### config.mk
export PLATFORM = asap7
export DESIGN_NAME = val2_gen_pipe
export DESIGN_NICKNAME = d
export VERILOG_FILES = /design/src/rtl/val2_gen_pipe.sv
export SDC_FILE = /design/constraint.sdc
export NUM_CORES = 1
export LEC_CHECK = 0
export ABC_CLOCK_PERIOD_IN_PS = 740
export BUFFER_PORTS_ARGS = -buffer_cell BUFx2_ASAP7_75t_R
export CORE_MARGIN = 0.5
export CORE_UTILIZATION = 40
export CORNER = WC
export DETAILED_ROUTE_END_ITERATION = 10
export PLACE_DENSITY = 0.64
export SLEW_MARGIN = 20
export SYNTH_ARGS = -nofsm -noshare
export SYNTH_HDL_FRONTEND = slang
export SYNTH_SLANG_ARGS = --single-unit
### constraint.sdc
# times in ps, capacitances in fF
create_clock -name clk -period 740 [get_ports clk]
set_clock_uncertainty 5 [all_clocks]
set_input_delay 37 -clock clk [delete_from_list [all_inputs] [get_ports clk]]
set_output_delay 37 -clock clk [all_outputs]
set_load 3 [all_outputs]
### src/rtl/val2_gen_pipe.sv
// val2_gen_pipe: two-stage ARM operand-2 generator (val2 and shifter carry) with valid/ready handshake.
module val2_gen_pipe #(
    parameter int WIDTH = 32,
    parameter int AMT_W = 8
) (
    input  logic             clk,
    input  logic             rst_n,
    input  logic             in_valid,
    output logic             in_ready,
    input  logic [11:0]      shift_operand,
    input  logic             imm,
    input  logic             mem_read,
    input  logic             mem_write,
    input  logic [WIDTH-1:0] rm_val,
    input  logic [WIDTH-1:0] rs_val,
    input  logic             c_in,
    output logic             out_valid,
    input  logic             out_ready,
    output logic [WIDTH-1:0] val2,
    output logic             carry_out
);
    localparam int LW = $clog2(WIDTH);
    localparam int NW = AMT_W > LW + 1 ? AMT_W : LW + 1;

    logic             s1_valid, s1_imm, s1_mem, s1_c, s2_adv, sh_c, nc, unused_rs;
    logic [11:0]      s1_op;
    logic [WIDTH-1:0] s1_rm, rr, imm_v, sh_v, nv;
    logic [AMT_W-1:0] s1_rs;
    logic [NW-1:0]    n;
    logic [LW-1:0]    r;
    logic [WIDTH:0]   lx, rx, ax;
    logic [1:0]       t;
    logic [4:0]       amt;

    function automatic logic [WIDTH-1:0] ror(input logic [WIDTH-1:0] v, input logic [LW-1:0] k);
        return (v >> k) | (v << (WIDTH - int'(k)));
    endfunction

    assign unused_rs = ^rs_val[WIDTH-1:AMT_W];
    assign s2_adv    = !out_valid || out_ready;
    assign in_ready  = !s1_valid || s2_adv;

    // LSR/ASR #0 encode a full-width shift, so they reuse the register-shift path with n=WIDTH
    always_comb begin
        t     = s1_op[6:5];
        amt   = s1_op[11:7];
        n     = s1_op[4] ? NW'(s1_rs) : (amt == 5'd0 && (t == 2'b01 || t == 2'b10)) ? NW'(WIDTH) : NW'(amt);
        r     = LW'(n);
        lx    = {1'b0, s1_rm} << n;
        rx    = {s1_rm, 1'b0} >> n;
        ax    = $signed({s1_rm, 1'b0}) >>> n;
        rr    = ror(s1_rm, r);
        sh_v  = s1_rm;
        sh_c  = s1_c;
        if (!s1_op[4] && amt == 5'd0 && t == 2'b11) begin
            sh_v = {s1_c, s1_rm[WIDTH-1:1]};
            sh_c = s1_rm[0];
        end else if (n != '0) begin
            case (t)
                2'b00:   {sh_c, sh_v} = lx;
                2'b01:   {sh_v, sh_c} = rx;
                2'b10:   {sh_v, sh_c} = ax;
                default: {sh_c, sh_v} = (r == '0) ? {s1_rm[WIDTH-1], s1_rm} : {rr[WIDTH-1], rr};
            endcase
        end
        imm_v = ror({{(WIDTH-8){1'b0}}, s1_op[7:0]}, LW'({s1_op[11:8], 1'b0}));
        nv    = s1_mem ? {{(WIDTH-12){1'b0}}, s1_op} : s1_imm ? imm_v : sh_v;
        nc    = s1_mem ? s1_c : s1_imm ? ((s1_op[11:8] == 4'd0) ? s1_c : imm_v[WIDTH-1]) : sh_c;
    end

    always_ff @(posedge clk or negedge rst_n) begin
        if (!rst_n) begin
            s1_valid  <= 1'b0;
            s1_imm    <= 1'b0;
            s1_mem    <= 1'b0;
            s1_c      <= 1'b0;
            s1_op     <= '0;
            s1_rm     <= '0;
            s1_rs     <= '0;
            out_valid <= 1'b0;
            val2      <= '0;
            carry_out <= 1'b0;
        end else begin
            if (in_ready) s1_valid <= in_valid;
            if (in_ready && in_valid) begin
                s1_imm <= imm;
                s1_mem <= mem_read || mem_write;
                s1_c   <= c_in;
                s1_op  <= shift_operand;
                s1_rm  <= rm_val;
                s1_rs  <= rs_val[AMT_W-1:0];
            end
            if (s2_adv) out_valid <= s1_valid;
            if (s2_adv && s1_valid) begin
                val2      <= nv;
                carry_out <= nc;
            end
        end
    end
endmodule
==> summary.txt <==
Drt
  – Iteration-0 DRC Markers: 688
  – Drt drc: 0
  – First drt pass iteration count: 6
  – Wirelength, routed: 8020 um
  – Drt wl/cell: 3.65 um
  – Via density: 9.58
  – Via count: 21041
  – Detail Route Antenna Nets: 0

Clocking
  – Clock Latency Late Sink: 87 ps
  – H-tree Lvls: 3
  – CTS Buf Count: 9
  – Root Driver: BUFx8
  – CTS clk-pin slew, worst paths: 31 ps
  – CTS tree: done
  – Total clock sinks: 90
  – CTS Buffer Depth: 2

Floorplan
  – Io pins: 119
  – Core area: 503 um2
  – DIE AREA: 552 um2
  – Initial Util: 40.2%
  – Die X-Extent: 23.5 um
  – Die height: 23.5 um
  – Rows: 83

Global route
  – Total grt overflow: 0
  – M2 GRT Util: 37.2%
  – GRT busiest layer: M2
  – First-pass GRT wire length: 11100 um
  – GR Layer Usage M4: 9.01%
  – Vias in the first global route: 17301
  – GR Util M3: 31.6%
  – Pin count of the biggest net entering global routing: 58
  – Global-route usage over all layers: 16.8%

Final layout
  – Synth-to-layout area growth: 14.0%
  – Multi-input gate area: 149 um2
  – Storage element area: 34.1 um2
  – Final Cell Area: 231 um2
  – Share of layout cells above drive strength 1: 43.3%
  – Nets: 2109
  – Antenna cell count: 0
  – Fillers: 2523
  – Most frequent cells in the layout: 342 x BUFx2, 262 x AO21x1, 138 x OA211x2
  – Layout Cells excl Fill: 2196
  – Most common cell after layout, fill and taps aside: BUFx2

Outcome
  – Status: finished with violations
  – Failing checks: negative setup slack

Timing
  – Final setup margin: -3.39 ps
  – Setup TNS: -3.39 ps
  – Final hold vios: 0
  – Worst slew margin: 36.3%
  – Final setup violation count: 1
  – Worst-Margin Slew: 204 ps
  – Max-slew violation count: 0
  – RSZ-0062 raised after global routing: true
  – Tmin final: 743 ps
  – Fmax: 1350 MHz
  – Period utilization: 100%

Place
  – Port-buffer cells: 94
  – Gpl congestion: 0.722
  – DP HPWL: 6410 um
  – Post-DP Area: 221 um2
  – Placed cell count: 2092

Synthesis
  – Number of synthesized register bits: 90
  – Mean post-synth cell area: 0.117 um2
  – Netlist cell types: 45
  – Synth area leaders: DFFASRHQNx1 17%, AO21x1 11%, OA211x2 7.9%
  – Top cell type's share of synthesized area: 16.8%
  – Seq/Total Area, Yosys: 16.8%
  – Syn. warnings: 1
  – Async S/R FF share, synth: 100%
  – Mapped Cells: 1726
  – Post-synth top area cell: DFFASRHQNx1
  – Post-synth top flop: DFFASRHQNx1
  – Post-Syn Area: 203 um2

Setup path
  – Worst setup SP type: flop
  – Crit-path max cell delay: 96 ps
  – Worst Setup EP: val2[16]$_DFFE_PN0P_
  – Worst EP required: 813 ps
  – Crit. Startpoint: s1_op[4]$_DFFE_PN0P_
  – Crit path depth: 12
  – Critical path arrival: 816 ps
  – Crit-path cells: BUFx6f -> NAND2x1 -> OA21x2 -> BUFx8 -> OR3x1 -> NOR2x1 -> AO221x1 -> AO222x2 -> AO32x1 -> AO221x1 -> AO222x2 -> AO22x2
  – CP Class: flop to flop
  – WP buf/inv: 2
  – Crit path max-delay family: compound AO/OA/AOI/OAI gates
  – Worst-path maximum fanout: 50
  – CP Capture Type: flop
  – R2r worst-path depth: 12
  – R2r setup slk: -3 ps
  – Worst path slowest cell: DFFASRHQNx1
  – FF-to-FF Start: s1_op[4]$_DFFE_PN0P_
  – Reg2reg end: val2[16]$_DFFE_PN0P_

Run
  – Max-cap violations: 0

Min path
  – Worst hold path class: input port to flop

Power
  – Max IR drop VDD: 2190 uV
  – Total power: 0.00112 W
  – Leakage Power: 2390 nW
  – PwrDens: 4850 mW/mm2
[layout make-up]
| class | instances | share of cell area (%) |
|---|---|---|
| inverter | 81 | 1.54 |
| timing repair buffer | 399 | 14.1 |
| tap | 166 | 2.10 |
| clock buffer | 9 | 0.682 |
| sequential | 90 | 14.8 |
| clock inverter | 7 | 0.454 |
| tie | 90 | 1.70 |
| multi-input combinational | 1354 | 64.7 |
[tightest hold or removal path: stages]
cell	delay, ps
BUFx2	23
BUFx2	27
AO21x1	30
[metal layers]
layer	part of all wire (%)	wire length [um]
M6	0.24	19
M4	21	1650
M2	29	2340
M5	5.2	418
M3	45	3590
M7	0	0
[metrics by stage]
step,setup WS (ps),hold WS [ps],util (%)
3_5_place_dp,14.8,57.0,44.0
3_3_place_gp,22.4,56.2,44.0
4_1_cts,11.6,0.0551,45.6
2_1_floorplan,31.6,3.75,-
5_1_grt,-5.09,0.801,45.9
6_report,-3.39,2.14,45.9
[cell families after synthesis]
logic type                count (synthesis)  share of synthesized area, %
AOI/OAI and AO/OA                       885                          52.7
xor gates and xnor gates                  8                         0.633
buffers and inverters                   281                          9.40
DFF                                      90                          16.8
other                                     1                        0.0216
and+or+nand+nor                         461                          20.4
[sequential cells by signal, summed over array words and instances (netlist names)]
register	cells
carry_out	1
out_valid	1
s1_c	1
s1_imm	1
s1_mem	1
s1_op	12
s1_rm	32
s1_rs	8
s1_valid	1
val2	32
[power breakdown]
| group | internal, W | leakage (nW) | total, W | switching (W) |
|---|---|---|---|---|
| Sequential | 0.000113 | 204 | 0.000128 | 0.0000149 |
| Combinational | 0.000403 | 2140 | 0.000905 | 0.000500 |
| Clock | 0.0000383 | 45.0 | 0.0000864 | 0.0000480 |
| Total | 0.000554 | 2390 | 0.00112 | 0.000563 |
[cells in the mapped netlist, types with 3 or more instances]
cell	instances
AND2x2	78
AND3x1	73
AND4x1	9
AO211x2	38
AO21x1	266
AO21x2	3
AO221x1	67
AO222x2	8
AO22x1	15
AO32x1	29
AOI211x1	30
AOI21x1	61
AOI221x1	12
AOI22x1	8
BUFx2	162
BUFx3	31
BUFx6f	5
DFFASRHQNx1	90
INVx1	80
NAND2x1	89
NOR2x1	71
NOR3x1	4
OA211x2	138
OA21x2	104
OA222x2	5
OA22x2	20
OA31x2	9
OAI21x1	50
OAI22x1	18
OR2x2	38
OR3x1	77
OR4x1	15
XNOR2x2	6
[worst min path at each step]
stage | start | to | slack, ps | cells after the start
global placement | out_ready | out_valid$_DFFE_PN0P_ | 56 | 2
finish | rm_val[10] | s1_rm[10]$_DFFE_PN0P_ | 2 | 3
global route | rm_val[10] | s1_rm[10]$_DFFE_PN0P_ | 0.8 | 3
floorplan | rst_n | carry_out$_DFFE_PN0P_ | 4 | 0
CTS | rm_val[10] | s1_rm[10]$_DFFE_PN0P_ | 0.06 | 3
detailed placement | out_ready | out_valid$_DFFE_PN0P_ | 57 | 2
[timing repair]
item                                    CTS  global route
endpoints found under the hold margin   107             8
endpoints found under the setup margin    0            21
resized for setup                         0            13
hold buffers                             73             8
setup buffers                             0             7
No activity file was read; power rests on OpenSTA's default activity.
